==> config.mk <==
export PLATFORM = asap7
export DESIGN_NAME = serial_frame_rx_flat
export DESIGN_NICKNAME = d
export VERILOG_FILES = /design/src/rtl/serial_frame_rx_if.sv /design/src/rtl/serial_frame_rx.sv /design/src/flat_wrapper.sv
export SDC_FILE = /design/constraint.sdc
export NUM_CORES = 1
export LEC_CHECK = 0
export ABC_AREA = 1
export ABC_CLOCK_PERIOD_IN_PS = 355
export BUFFER_PORTS_ARGS = -buffer_cell BUFx2_ASAP7_75t_R
export CAP_MARGIN = 0
export CORE_UTILIZATION = 45
export CORNER = BC
export DETAILED_ROUTE_END_ITERATION = 6
export GPL_TIMING_DRIVEN = 0
export HOLD_SLACK_MARGIN = 6.0
export PLACE_DENSITY = 0.66
export SLEW_MARGIN = 20
export SYNTH_ARGS = -nofsm -noshare
export SYNTH_HDL_FRONTEND = slang
export SYNTH_SLANG_ARGS = --single-unit
==> constraint.sdc <==
# times in ps, capacitances in fF
create_clock -name CLK -period 355 [get_ports CLK]
set_input_delay 35.5 -clock CLK [delete_from_list [all_inputs] [get_ports CLK]]
set_output_delay 35.5 -clock CLK [all_outputs]
set_load 5 [all_outputs]
==> src/rtl/serial_frame_rx_if.sv <==
// Consumer-side bundle of the serial frame receiver: byte handshake plus status flags.
// The receiver drives through the master modport; the consumer uses the slave modport.
interface serial_frame_rx_if;
    logic [7:0] rx_data;
    logic       rx_valid;
    logic       rx_ready;
    logic       rx_perr;
    logic       rx_ferr;
    logic       rx_ovr;
    logic       rx_busy;

    modport master (
        output rx_data, rx_valid, rx_perr, rx_ferr, rx_ovr, rx_busy,
        input  rx_ready
    );

    modport slave (
        input  rx_data, rx_valid, rx_perr, rx_ferr, rx_ovr, rx_busy,
        output rx_ready
    );
endinterface

==> src/rtl/serial_frame_rx.sv <==
// Receiver for the 11-bit serial frame (start, 8 data bits MSB first, check, stop), one bit per CLK.
// Good bytes go to a one-deep holding register that is drained by a valid/ready consumer.
module serial_frame_rx #(
    parameter int CHK_MODE = 0
) (
    input  logic               CLK,
    input  logic               nRST,
    input  logic               rx_in,
    serial_frame_rx_if.master  bus
);

    typedef enum logic [2:0] {IDLE, DATA, CHK, STOP, BRK} state_t;

    state_t     state, state_nx;
    logic [2:0] count, count_nx;
    logic [7:0] shreg, shreg_nx;
    logic       chk_err, chk_err_nx;
    logic [7:0] data_q, data_nx;
    logic       valid_q, valid_nx;
    logic       perr_q, perr_nx;
    logic       ferr_q, ferr_nx;
    logic       ovr_q, ovr_nx;
    logic       chk_exp;

    // Check bit the transmitter should have sent for the byte now in the shift register
    always_comb begin
        chk_exp = ~shreg[0];
        if (CHK_MODE == 1) begin
            chk_exp = ^shreg;
        end else if (CHK_MODE == 2) begin
            chk_exp = ~^shreg;
        end
    end

    always_ff @(posedge CLK) begin
        if (!nRST) begin
            state   <= IDLE;
            count   <= 3'd0;
            shreg   <= 8'h00;
            chk_err <= 1'b0;
            data_q  <= 8'h00;
            valid_q <= 1'b0;
            perr_q  <= 1'b0;
            ferr_q  <= 1'b0;
            ovr_q   <= 1'b0;
        end else begin
            state   <= state_nx;
            count   <= count_nx;
            shreg   <= shreg_nx;
            chk_err <= chk_err_nx;
            data_q  <= data_nx;
            valid_q <= valid_nx;
            perr_q  <= perr_nx;
            ferr_q  <= ferr_nx;
            ovr_q   <= ovr_nx;
        end
    end

    always_comb begin
        state_nx   = state;
        count_nx   = count;
        shreg_nx   = shreg;
        chk_err_nx = chk_err;
        data_nx    = data_q;
        perr_nx    = perr_q;
        valid_nx   = valid_q & ~bus.rx_ready;
        ferr_nx    = 1'b0;
        ovr_nx     = 1'b0;

        case (state)
            IDLE: begin
                if (!rx_in) begin
                    state_nx = DATA;
                    count_nx = 3'd0;
                end
            end
            DATA: begin
                shreg_nx = {shreg[6:0], rx_in};
                if (count == 3'd7) begin
                    state_nx = CHK;
                    count_nx = 3'd0;
                end else begin
                    count_nx = count + 3'd1;
                end
            end
            CHK: begin
                chk_err_nx = (rx_in != chk_exp);
                state_nx   = STOP;
            end
            STOP: begin
                // A slot freed by an accept on this same edge can take the new byte
                if (rx_in) begin
                    state_nx = IDLE;
                    if (!valid_q || bus.rx_ready) begin
                        data_nx  = shreg;
                        perr_nx  = chk_err;
                        valid_nx = 1'b1;
                    end else begin
                        ovr_nx = 1'b1;
                    end
                end else begin
                    ferr_nx  = 1'b1;
                    state_nx = BRK;
                end
            end
            BRK: begin
                if (rx_in) begin
                    state_nx = IDLE;
                end
            end
            default: begin
                state_nx = IDLE;
            end
        endcase
    end

    assign bus.rx_data  = data_q;
    assign bus.rx_valid = valid_q;
    assign bus.rx_perr  = perr_q;
    assign bus.rx_ferr  = ferr_q;
    assign bus.rx_ovr   = ovr_q;
    assign bus.rx_busy  = (state != IDLE);

endmodule
==> src/flat_wrapper.sv <==
// flat-port wrapper written by rule: the top's interface ports become plain ports
module serial_frame_rx_flat 
#(
    parameter int CHK_MODE = 0
)
  (CLK, nRST, rx_in, bus_rx_data, bus_rx_valid, bus_rx_perr, bus_rx_ferr, bus_rx_ovr, bus_rx_busy, bus_rx_ready);
  serial_frame_rx_if bus_i ();
  input  logic CLK;
  input  logic nRST;
  input  logic rx_in;
  output wire logic [$bits(bus_i.rx_data)-1:0] bus_rx_data;
  output wire logic [$bits(bus_i.rx_valid)-1:0] bus_rx_valid;
  output wire logic [$bits(bus_i.rx_perr)-1:0] bus_rx_perr;
  output wire logic [$bits(bus_i.rx_ferr)-1:0] bus_rx_ferr;
  output wire logic [$bits(bus_i.rx_ovr)-1:0] bus_rx_ovr;
  output wire logic [$bits(bus_i.rx_busy)-1:0] bus_rx_busy;
  input wire logic [$bits(bus_i.rx_ready)-1:0] bus_rx_ready;
  assign bus_rx_data = bus_i.rx_data;
  assign bus_rx_valid = bus_i.rx_valid;
  assign bus_rx_perr = bus_i.rx_perr;
  assign bus_rx_ferr = bus_i.rx_ferr;
  assign bus_rx_ovr = bus_i.rx_ovr;
  assign bus_rx_busy = bus_i.rx_busy;
  assign bus_i.rx_ready = bus_rx_ready;
  serial_frame_rx #(.CHK_MODE(CHK_MODE)) u_core (.CLK(CLK), .nRST(nRST), .rx_in(rx_in), .bus(bus_i));
endmodule
=== Word level (Yosys, flattened, before mapping) ===
Index checks and enable logic that the tools add are counted.

* Reductions and logical operators: 10
* Equality and inequality tests: 9
* Bitwise operators: 3
* Mux-type cells: 13
* $add $sub $neg: 1

{| class="wikitable"
|+ Operators by type and width
! operator !! number
|-
| $mux 3 || 6
|-
| $pmux 3 s5 || 1
|-
| $reduce_and 3->1 || 3
|-
| $eq 3x2->1 const B || 2
|-
| $eq 3x3->1 const B || 2
|-
| $pmux 3 s2 || 1
|-
| $mux 1 || 5
|-
| $ne 2x2->1 const B || 2
|-
| $reduce_and 2->1 || 2
|-
| $add 3x1->3 const B || 1
|-
| $eq 3x1->1 const B || 1
|-
| $logic_not 3->1 || 1
|-
| $reduce_bool 3->1 || 1
|-
| $ne 2x1->1 const B || 1
|-
| $not 1->1 || 2
|-
| $reduce_bool 2->1 || 1
|-
| $and 1x1->1 || 1
|-
| $logic_not 1->1 || 1
|-
| $logic_or 1x1->1 || 1
|-
| $ne 1x1->1 || 1
|}

* Output and inout port bits: 13
* Register bits: 27
* Word-level logic and storage cells: 45

=== Depth between registers and ports, before layout ===
Gate-level depths: netlist of run 1.

* Word-level depth: 5
* Gate-level depth with buffers: 6
* Gate-level depth less buffers: 5

=== Worst setup path before layout of run 1 ===
No wires, ideal clock.

* Path type: register to register
* From: reg u_core.state[2]
* To: reg u_core.shreg[1]
* Data arrival time: 127.5 ps
* Required time: 340.3 ps
* Stages on the path, launching flop included: 6
* Slack: 212.8 ps
* Path through: DFFHQNx1 NAND2x2 NOR2x2 BUFx6f AO21x1 AOI21x1

* Cells in the longest elaborated chain, start to end: 1

{| class="wikitable"
|+ RTL lines
! what !! line !! source
|-
| from (decl) || serial_frame_rx.sv:14 || <nowiki>state_t state, state_nx;</nowiki>
|-
| from (signal assigned) || serial_frame_rx.sv:47 || <nowiki>state <= state_nx;</nowiki>
|-
| $eq 3x1->1 || serial_frame_rx.sv:70 || <nowiki>case (state)</nowiki>
|-
| to (signal assigned) || serial_frame_rx.sv:49 || <nowiki>shreg <= shreg_nx;</nowiki>
|-
| to (decl) || serial_frame_rx.sv:16 || <nowiki>logic [7:0] shreg, shreg_nx;</nowiki>
|}

Every way passes these cells.
A chain may end at the register's enable or synchronous reset.

=== Final worst setup path of run 1 ===
* From: reg u_core.state[2]
* To: out bus_rx_busy

* Cells in the longest elaborated chain, start to end: 1

{| class="wikitable"
|+ RTL lines
! what !! line !! source
|-
| $reduce_bool 3->1 || serial_frame_rx.sv:122 || <nowiki>assign bus.rx_busy = (state != IDLE);</nowiki>
|-
| to (decl) || flat_wrapper.sv:16 || <nowiki>output wire logic [$bits(bus_i.rx_busy)-1:0] bus_rx_busy;</nowiki>
|}

Every way passes these cells.

==> impl_metrics.json, run 1 <==
{
  "row_count": 24,
  "via_count": 1167,
  "detail_route.first_pass.iterations": 2,
  "cts_made_buffers": 3,
  "total_leakage_power_nw": 13.1,
  "clock_tree.root_cell": "BUFx2_ASAP7_75t_R",
  "worst_hold_path_type": "primary input to flip-flop",
  "io-pin-count": 17,
  "hpwl_um": 223,
  "crit_required_ps": 320,
  "vias_in_the_first_global_route": 1141,
  "setup_violations": 0,
  "clkSlewWorstSetupHoldPaths_ps": 33,
  "register_area_um2": 7.87,
  "report.final.hold_viol_count": 0,
  "post_synth_inst_count": 148,
  "globalRoute.totalOverflow": 0,
  "route.detailed.drc": 0,
  "starting_density_of_the_core_pct": 46.6,
  "critPathLaunch": "u_core.state[2]$_SDFFE_PN0P_",
  "yosysWarnings": 1,
  "insertion_delay_ps": 38,
  "fp.dieArea_um2": 74.7,
  "synth_seq_cells": 27,
  "cts_resized": 0,
  "layout_commonest_cell": "DFFHQNx1_ASAP7_75t_R",
  "rsz0062_at_grt": "false",
  "maximum_capacitance_violations": 0,
  "post_synth_and_or_nand_nor_area_fraction_pct": 21.6,
  "worstMarginPinSlew_ps": 52.0,
  "seq_area_frac_synth_pct": 39.6,
  "cts.path.max_buffers": 2,
  "finish.net_count": 173,
  "largest_family_of_logic_cells_by_synthesized_area": "compound AO/OA/AOI/OAI gates",
  "grt_usage_pct": 5.04,
  "postRouteWirelength_um": 276,
  "maxSlewHeadroom_pct": 83.8,
  "clock-skew-final_ps": 3.34,
  "synth_fa_ha_area_share_pct": 0,
  "layout.filler_cells": 212,
  "wl_per_cell_um": 1.28,
  "cts.sinks": 27,
  "post_drt_via_cell_ratio": 5.40,
  "die_x_um": 8.65,
  "clock_tree_from_tritoncts": "done",
  "report.final.slew_viol_count": 0,
  "critPathLaunchType": "flip-flop",
  "multiInputGateArea_um2": 9.87,
  "grt_pass1_wl_um": 494,
  "core_area_um2": 42.7,
  "final_layout_size_suffix_gt1_share_pct": 29.2,
  "synthXorXnorAreaFrac_pct": 1.61,
  "final_period_minus_worst_setup_slack_ps": 197,
  "worstReg2RegStart": "u_core.state[2]$_SDFFE_PN0P_",
  "irDropWorstVdd_mv": 1.93,
  "post-route-cell-area_um2": 22.7,
  "drtAntennaViolNets": 0,
  "placed_area_um2": 22.4,
  "syn_area_per_cell_um2": 0.134,
  "syn-cell-area_um2": 19.9,
  "endpoint_kind": "output port",
  "cellPowerDensity_nw_per_um2": 9660,
  "clock_tree.htree_level_count": 1,
  "timing.setup.critical_path_class": "flip-flop to output port",
  "io_buffer_count": 16,
  "n_antenna_cell": 0,
  "fmax_ghz": 5.08,
  "ff2ff_path_depth": 5,
  "layout.cells.most_common_list": "27 x DFFHQNx1_ASAP7_75t_R, 25 x INVx1_ASAP7_75t_R, 23 x BUFx2_ASAP7_75t_R, 22 x AOI21x1_ASAP7_75t_R, 11 x OAI21x1_ASAP7_75t_R",
  "gp_routability_congestion": 0.485,
  "cts_stage_hold_buffer_count": 0,
  "critPathArrivalTime_ps": 161,
  "syn-num-nets": 152,
  "setup_tns_ps": 0,
  "largest_net_degree_at_the_start_of_global_routing": 15,
  "regToRegSetupSlack_ps": 198,
  "die_height_um": 8.65,
  "synthDistinctLibCells": 22,
  "areaGrowthSynthToFinish_pct": 14.4,
  "dr_iter_0_viols": 32,
  "result_of_the_run": "completed",
  "critical_path.endpoint": "bus_rx_busy",
  "synth_compound_area_share_pct": 26.5,
  "rr_endpoint": "u_core.bus.rx_data[6]$_SDFFE_PN0P_",
  "path_max_fanout": 4,
  "layout_worst_path_cycle_share_pct": 55.4,
  "cts_setup_buffers": 0
}
[worst min-delay path by stage]
stage	cells after the start	slack, ps	start	endpoint
floorplan	1	35	u_core.shreg[7]$_SDFFE_PN0P_	u_core.shreg[7]$_SDFFE_PN0P_
global placement	1	37	u_core.shreg[7]$_SDFFE_PN0P_	u_core.shreg[7]$_SDFFE_PN0P_
detailed placement	1	37	u_core.shreg[7]$_SDFFE_PN0P_	u_core.shreg[7]$_SDFFE_PN0P_
CTS	2	13	nRST	u_core.bus.rx_valid$_SDFF_PN0_
global route	2	12	nRST	u_core.bus.rx_valid$_SDFF_PN0_
finish	2	12	nRST	u_core.bus.rx_valid$_SDFF_PN0_
[report_power, final]
part	total (mW)	internal [mW]	switching, mW
logic	0.0416	0.0167	0.0248
clock network	0.0493	0.0152	0.0341
registers	0.129	0.123	0.00608
total	0.220	0.155	0.0650
[cell families after synthesis]
family | after synthesis
simple gates | 34
compound gates | 48
flops | 27
buf+inv | 37
xor+xnor | 2
[cells in the mapped netlist (all sizes together)]
cell	number	share of area [%]
AND2	4	1.8
AND3	3	1.3
AO21	9	4.0
AOI21	22	13
BUF	6	3.3
DFFHQN	27	40
INV	31	7.4
NAND2	8	4.1
NAND3	10	8.7
NOR2	7	3.4
NOR3	2	2.3
OA21	5	2.6
OA211	1	0.59
OAI21	11	6.5
XOR2	2	1.6
[through the flow]
stage / power [mW] / hold slack (ps) / setup slack (ps) / util (%) / instances
6_report: 0.220 / 12.3 / 158 / 53.2 / 216
5_1_grt: 0.226 / 12.4 / 151 / 53.2 / 216
4_1_cts: 0.221 / 13.2 / 157 / 53.2 / 216
3_5_place_dp: 0.175 / 36.8 / 204 / 52.6 / 212
3_3_place_gp: 0.175 / 36.7 / 204 / 52.6 / 212
2_1_floorplan: 0.170 / 35.1 / 213 / - / 148
[area by class of cell]
cell class | count | area share [%]
plain buffers | 6 | 2.89
clock buffers | 4 | 1.28
inverters | 31 | 6.48
multi-input cells | 84 | 43.4
flip-flops and latches | 27 | 34.6
well taps | 48 | 6.16
repair buffers | 16 | 5.13
[worst max-delay path: stages, from the launching register on]
cell and delay (ps):
DFFHQNx1_ASAP7_75t_R 60, NAND2x2_ASAP7_75t_R 20, INVx1_ASAP7_75t_R 13, NAND2x1_ASAP7_75t_R 9, BUFx2_ASAP7_75t_R 20
[state kept, by name (all words and copies together), names as in the netlist]
name	cells
u_core.shreg	8
u_core.chk_err	1
u_core.bus.rx_ovr	1
u_core.bus.rx_data	8
u_core.bus.rx_ferr	1
u_core.bus.rx_valid	1
u_core.count	3
u_core.state	3
u_core.bus.rx_perr	1
[layer usage]
metal	vias up	wire length, um	GRT usage [%]
M2	619	118	12.1
M1	508	-	-
M4	9	13	1.42
M5	0	7	1.71
M7	-	0	0
M3	31	137	9.31
M6	0	0	0
Note: power is estimated with default switching activity, not from simulation.
==> inputs of run 2 (changes only) <==
--- a/config.mk
+++ b/config.mk
@@ -6,7 +6,7 @@
 export NUM_CORES = 1
 export LEC_CHECK = 0
 export ABC_AREA = 1
-export ABC_CLOCK_PERIOD_IN_PS = 355
+export ABC_CLOCK_PERIOD_IN_PS = 180
 export BUFFER_PORTS_ARGS = -buffer_cell BUFx2_ASAP7_75t_R
 export CAP_MARGIN = 0
 export CORE_UTILIZATION = 45
@@ -14,7 +14,7 @@
 export DETAILED_ROUTE_END_ITERATION = 6
 export GPL_TIMING_DRIVEN = 0
 export HOLD_SLACK_MARGIN = 6.0
-export PLACE_DENSITY = 0.66
+export PLACE_DENSITY = 0.68
 export SLEW_MARGIN = 20
 export SYNTH_ARGS = -nofsm -noshare
 export SYNTH_HDL_FRONTEND = slang
==> constraint.sdc (replaced) <==
# times in ps, capacitances in fF
create_clock -name CLK -period 180 [get_ports CLK]
set_input_delay 18 -clock CLK [delete_from_list [all_inputs] [get_ports CLK]]
set_output_delay 18 -clock CLK [all_outputs]
set_load 5 [all_outputs]
==> impl_metrics.json, run 2 (synthesis gave the netlist of run 1 again) <==
{
  "netSwitchingFraction_pct": 28.2,
  "largest_net_degree_at_the_start_of_global_routing": 16,
  "rsz0062_at_grt": "false",
  "gp_routability_congestion": 0.491,
  "clock_tree.root_cell": "BUFx2_ASAP7_75t_R",
  "vias_in_the_first_global_route": 1146,
  "grt.busiest_layer": "M2",
  "result_of_the_run": "completed",
  "layout.filler_cells": 223,
  "cts_made_buffers": 3,
  "p_int_mw": 0.337,
  "io_buffer_count": 16,
  "layout.cells.most_common_list": "25 x INVx1_ASAP7_75t_R, 25 x DFFHQNx1_ASAP7_75t_R, 24 x BUFx2_ASAP7_75t_R, 22 x AOI21x1_ASAP7_75t_R, 11 x OAI21x1_ASAP7_75t_R",
  "grtUsagem3_pct": 10.1,
  "areaGrowthSynthToFinish_pct": 16.9,
  "globalRoutem2Util_pct": 10.9,
  "drtAntennaViolNets": 0,
  "grt_usage_pct": 4.92,
  "endpoint_kind": "output port",
  "clkPwrFrac_pct": 28.0,
  "crit_required_ps": 162,
  "finish.net_count": 177,
  "setup_tns_ps": 0,
  "clock_tree_from_tritoncts": "done",
  "fp.dieArea_um2": 74.7,
  "globalRoute.totalOverflow": 0,
  "worst_hold_path_type": "primary input to flip-flop",
  "cts.sinks": 27,
  "maxSlewHeadroom_pct": 85.1,
  "combPwrFrac_pct": 17.8,
  "io-pin-count": 17,
  "route.detailed.drc": 0,
  "report.final.hold_viol_count": 0,
  "hpwl_um": 224,
  "seq_power_share_pct": 54.2,
  "n_antenna_cell": 0,
  "critPathArrivalTime_ps": 155,
  "timing.setup.critical_path_class": "flip-flop to output port",
  "report.final.slew_viol_count": 0,
  "fmax_ghz": 5.78,
  "die_x_um": 8.65,
  "clock_tree.htree_level_count": 1,
  "postRouteWirelength_um": 282,
  "setup_violations": 0,
  "critPathLaunchType": "flip-flop",
  "final_period_minus_worst_setup_slack_ps": 173,
  "insertion_delay_ps": 38,
  "via_count": 1165,
  "wl_per_cell_um": 1.28,
  "detail_route.first_pass.iterations": 2,
  "layout_worst_path_cycle_share_pct": 96.1,
  "irDropWorstVdd_mv": 3.89,
  "dr_iter_0_viols": 28,
  "worstMarginPinSlew_ps": 47.8,
  "grt_pass1_wl_um": 490,
  "final_layout_size_suffix_gt1_share_pct": 32.0,
  "post_drt_via_cell_ratio": 5.30,
  "total_leakage_power_nw": 13.8,
  "path_max_fanout": 4,
  "cts.path.max_buffers": 2,
  "final_core_utilization_pct": 54.4,
  "switching_power_mw": 0.133,
  "maximum_capacitance_violations": 0,
  "clock-skew-final_ps": 3.40,
  "row_count": 24,
  "global_routing_usage_on_m4_pct": 0.980,
  "die_height_um": 8.65,
  "clkSlewWorstSetupHoldPaths_ps": 34,
  "cellPowerDensity_nw_per_um2": 20200,
  "core_area_um2": 42.7,
  "starting_density_of_the_core_pct": 46.6
}
## run 2: changes by cell type in the layout (fill, tap and decap cells not counted), sizes merged
cell / previous run / this run
BUF: 26 / 30
## run 2: final cells by class
cell class	count	area [um2]	area share, %
Multi-Input combinational cell	84	9.87	42.5
Sequential cell	27	7.90	34.0
Timing Repair Buffer	20	1.49	6.40
Inverter	31	1.47	6.34
Tap cell	48	1.40	6.02
Buffer	6	0.656	2.82
Clock buffer	4	0.452	1.94
## run 2: worst paths after layout
| kind | start | endpoint | slack, ps | cells past startpoint |
|---|---|---|---|---|
| worst min register to register | u_core.shreg[7]$_SDFFE_PN0P_ | u_core.shreg[7]$_SDFFE_PN0P_ | 38 | 1 |
| worst max-delay path | u_core.state[1]$_SDFFE_PN0P_ | bus_rx_busy | 7 | 4 |
| worst min-delay path | nRST | u_core.state[2]$_SDFFE_PN0P_ | 7 | 3 |
| worst max register to register | u_core.state[2]$_SDFFE_PN0P_ | u_core.bus.rx_data[5]$_SDFFE_PN0P_ | 22 | 6 |
## run 2: critical path, stage by stage (launching register included)
cell	delay, ps
DFFHQNx2_ASAP7_75t_R	56
NAND2x2_ASAP7_75t_R	18
INVx1_ASAP7_75t_R	13
NAND2x1_ASAP7_75t_R	9
BUFx2_ASAP7_75t_R	20
## run 2: power groups by stage
stage                     combinational, mW  clock (mW)  sequential (mW)
final                                0.0836       0.132            0.254
after CTS                            0.0841       0.132            0.254
after global routing                 0.0876       0.138            0.255
after floorplan                      0.0727           0            0.262
after global placement               0.0819           0            0.263
after detailed placement             0.0828           0            0.263
## run 2: repair_timing
| action | in CTS | in global routing |
|---|---|---|
| endpoints found under the setup margin | 1 | 1 |
| hold buffers | 2 | 0 |
| gates resized for setup | 1 | 1 |
| endpoints found under the hold margin | 7 | 0 |
| setup buffers | 0 | 2 |
## run 2: routing by layer
| metal | up-vias | routed length (um) | part of all wire, % |
|---|---|---|---|
| M2 | 605 | 117 | 41 |
| M1 | 516 | - | - |
| M4 | 11 | 13 | 4.6 |
| M6 | 0 | 0 | 0 |
| M5 | 0 | 10 | 3.5 |
| M3 | 33 | 140 | 50 |
| M7 | - | 0 | 0 |
## run 2: per-stage QoR
stage	std cells	setup slack, ps	area [um2]	hold slack, ps	total power [mW]
after floorplan	148	37.8	19.9	18.0	0.334
after global placement	212	31.6	22.4	36.5	0.344
after detailed placement	212	30.7	22.4	36.5	0.346
after CTS	218	3.10	23.1	7.64	0.470
after global routing	220	2.13	23.2	8.40	0.480
final	220	6.97	23.2	7.22	0.470
==> inputs of run 3 (changes only) <==
--- a/config.mk
+++ b/config.mk
@@ -5,7 +5,7 @@
 export SDC_FILE = /design/constraint.sdc
 export NUM_CORES = 1
 export LEC_CHECK = 0
-export ABC_AREA = 1
+export ABC_AREA = 0
 export ABC_CLOCK_PERIOD_IN_PS = 180
 export BUFFER_PORTS_ARGS = -buffer_cell BUFx2_ASAP7_75t_R
 export CAP_MARGIN = 0
==> impl_metrics.json, run 3 <==
{
  "result_of_the_run": "completed",
  "worst_hold_path.endpoint": "u_core.bus.rx_ovr$_SDFF_PN0_",
  "layout_worst_path_cycle_share_pct": 96.6,
  "vias_in_the_first_global_route": 1129,
  "postSynth.topFlopCell": "DFFHQNx1_ASAP7_75t_R",
  "syn-num-nets": 136,
  "cts_resized": 0,
  "worstMarginPinSlew_ps": 72.9,
  "final_critical_path_setup_slack_ps": 6.06,
  "via_count": 1163,
  "final_layout_size_suffix_gt1_share_pct": 35.7,
  "worstReg2RegStart": "u_core.state[2]$_SDFFE_PN0P_",
  "critPathArrivalTime_ps": 156,
  "clkSlewWorstSetupHoldPaths_ps": 34,
  "synthDistinctLibCells": 24,
  "synth_largest_type_area_fraction_pct": 43.9,
  "total_leakage_power_nw": 12.6,
  "post_drt_via_cell_ratio": 5.82,
  "placement.setup.worst_slack_ps": 34.8,
  "cellPowerDensity_nw_per_um2": 21200,
  "worst_hold_path_type": "primary input to flip-flop",
  "clock_tree_from_tritoncts": "done",
  "yosysTopAreaCell": "DFFHQNx1_ASAP7_75t_R",
  "areaGrowthSynthToFinish_pct": 17.3,
  "globalRoute.totalOverflow": 0,
  "clock_tree.root_cell": "BUFx2_ASAP7_75t_R",
  "timing.setup.critical_path_class": "flip-flop to output port",
  "synth.area.top_cells": "DFFHQNx1_ASAP7_75t_R 44%, AOI221x1_ASAP7_75t_R 10%, OA211x2_ASAP7_75t_R 7.8%",
  "maximum_capacitance_violations": 0,
  "insertion_delay_ps": 38,
  "finish.net_count": 159,
  "gp_routability_congestion": 0.463,
  "critical-path-top-delay-family": "buffers and inverters",
  "hold_path_depth": 3,
  "n_antenna_cell": 0,
  "worstPathCellList": "BUFx6f > BUFx3 > NAND2x1 > BUFx2",
  "fp.dieArea_um2": 69.1,
  "synth_fa_ha_area_share_pct": 0,
  "io-pin-count": 17,
  "path_max_fanout": 10,
  "syn_area_per_cell_um2": 0.136,
  "critPathMaxStageDelay_ps": 42,
  "synthXorXnorAreaFrac_pct": 0.894,
  "rsz0062_at_grt": "false",
  "endpoint_kind": "output port",
  "regToRegSetupSlack_ps": 25,
  "setup_violations": 0,
  "starting_density_of_the_core_pct": 46.1,
  "clock-skew-final_ps": 3.94,
  "die_x_um": 8.32,
  "clock_tree.htree_level_count": 1,
  "detail_route.first_pass.iterations": 2,
  "dr_iter_0_viols": 25,
  "final_period_minus_worst_setup_slack_ps": 174,
  "fmax_ghz": 5.75,
  "m4RoutedLength_um": 19,
  "multiInputGateArea_um2": 7.89,
  "maxSlewHeadroom_pct": 77.2,
  "postRouteWirelength_um": 282,
  "worstPathBufferInverterCount": 3,
  "async_flop_share_pct": 0,
  "io_buffer_count": 15,
  "netlist_top_cells_count": "27 x DFFHQNx1_ASAP7_75t_R, 25 x INVx1_ASAP7_75t_R, 12 x OA211x2_ASAP7_75t_R",
  "critical_path.slowest_cell": "DFFHQNx1_ASAP7_75t_R",
  "report.final.slew_viol_count": 0,
  "largest_family_of_logic_cells_by_synthesized_area": "compound AO/OA/AOI/OAI gates",
  "wl_m2_um": 116,
  "post_synth_and_or_nand_nor_area_fraction_pct": 19.7,
  "wl_per_cell_um": 1.41,
  "setup_tns_ps": 0,
  "seq_area_frac_synth_pct": 43.9,
  "critPathLaunchType": "flip-flop",
  "hold_start": "nRST",
  "register_area_um2": 7.87,
  "cts.sinks": 27,
  "drtAntennaViolNets": 0,
  "layout.cells.most_common_list": "27 x DFFHQNx1_ASAP7_75t_R, 25 x INVx1_ASAP7_75t_R, 24 x BUFx2_ASAP7_75t_R, 12 x OA211x2_ASAP7_75t_R, 11 x OR3x1_ASAP7_75t_R",
  "die_height_um": 8.32,
  "row_count": 23,
  "hpwl_um": 205,
  "crit_required_ps": 162,
  "cts_made_buffers": 3,
  "rr_endpoint": "u_core.bus.rx_data[2]$_SDFFE_PN0P_",
  "largest_net_degree_at_the_start_of_global_routing": 16,
  "cts.path.max_buffers": 2,
  "route.detailed.drc": 0,
  "m3RoutedLength_um": 138,
  "grt_usage_pct": 5.33,
  "syn-cell-area_um2": 17.9,
  "irDropWorstVdd_mv": 5.41,
  "grt_pass1_wl_um": 473,
  "yosysWarnings": 1,
  "post_synth_inst_count": 132,
  "layout.filler_cells": 206,
  "synth_seq_cells": 27,
  "ff2ff_path_depth": 4,
  "synth_compound_area_share_pct": 23.4,
  "report.final.hold_viol_count": 0,
  "layout_commonest_cell": "DFFHQNx1_ASAP7_75t_R",
  "synthMostInstantiatedCell": "DFFHQNx1_ASAP7_75t_R",
  "core_area_um2": 38.9
}
run 3: changes by cell type after synthesis, sizes merged, moves of 9 or more:
cell,previous run,this run
AOI21,22,0
NAND3,10,0
OAI21,11,0
OA211,1,12
AOI221,0,9
OR3,0,11
run 3: worst min-delay path: stages:
cell and delay, ps:
BUFx2_ASAP7_75t_R 10, BUFx2_ASAP7_75t_R 20, AND3x1_ASAP7_75t_R 14
run 3: metrics by stage:
step	hold slack [ps]	power, mW	cells	util [%]	instance area, um2
after floorplan	22.0	0.316	132	-	17.9
after global placement	41.5	0.325	193	52.4	20.4
after detailed placement	41.8	0.326	193	52.4	20.4
after CTS	9.49	0.450	200	54.1	21.1
after global routing	10.7	0.459	200	54.1	21.1
final	10.7	0.447	200	54.1	21.1
run 3: report_power, final:
part | internal, mW | leakage [nW] | switching [mW]
registers | 0.240 | 4.42 | 0.00457
clock network | 0.0608 | 0.359 | 0.0676
logic | 0.0349 | 7.87 | 0.0383
run 3: how the worst max path moves through the flow:
stage	endpoint	startpoint	cells after the start	slack, ps
CTS	bus_rx_busy	u_core.state[0]$_SDFFE_PN0P_	4	7
finish	bus_rx_busy	u_core.state[0]$_SDFFE_PN0P_	4	6
global route	bus_rx_busy	u_core.state[0]$_SDFFE_PN0P_	4	2
floorplan	u_core.bus.rx_valid$_SDFF_PN0_	u_core.state[1]$_SDFFE_PN0P_	4	41
detailed placement	u_core.bus.rx_valid$_SDFF_PN0_	u_core.state[1]$_SDFFE_PN0P_	4	35
global placement	u_core.bus.rx_valid$_SDFF_PN0_	u_core.state[1]$_SDFFE_PN0P_	4	36
run 3: cells by family after synthesis:
logic type / Yosys count
AO/OA/AOI/OAI: 28
XOR/XNOR: 1
buffers and inverters: 37
flip-flops: 27
AND/OR/NAND/NOR: 39
run 3: cell type report:
class / instances / share of cell area (%)
Tap cell: 46 / 6.37
Timing Repair Buffer: 18 / 6.23
Multi-Input combinational cell: 68 / 37.5
Sequential cell: 27 / 37.4
Buffer: 8 / 3.95
Clock buffer: 4 / 2.15
Inverter: 29 / 6.44
run 3: metal layers:
layer  up-vias  global-route usage (%)  part of all wire, %
M1         494                       -                    -
M6           0                       0                    0
M5           0                    1.79                  2.5
M4           9                    1.71                  6.7
M7           -                       0                    0
M3          46                    10.8                   49
M2         614                    11.6                   41
run 3: timing repair:
| action | CTS | global route |
|---|---|---|
| hold buffers | 3 | 0 |
| setup buffers | 0 | 0 |
| hold endpoints to repair | 5 | 0 |
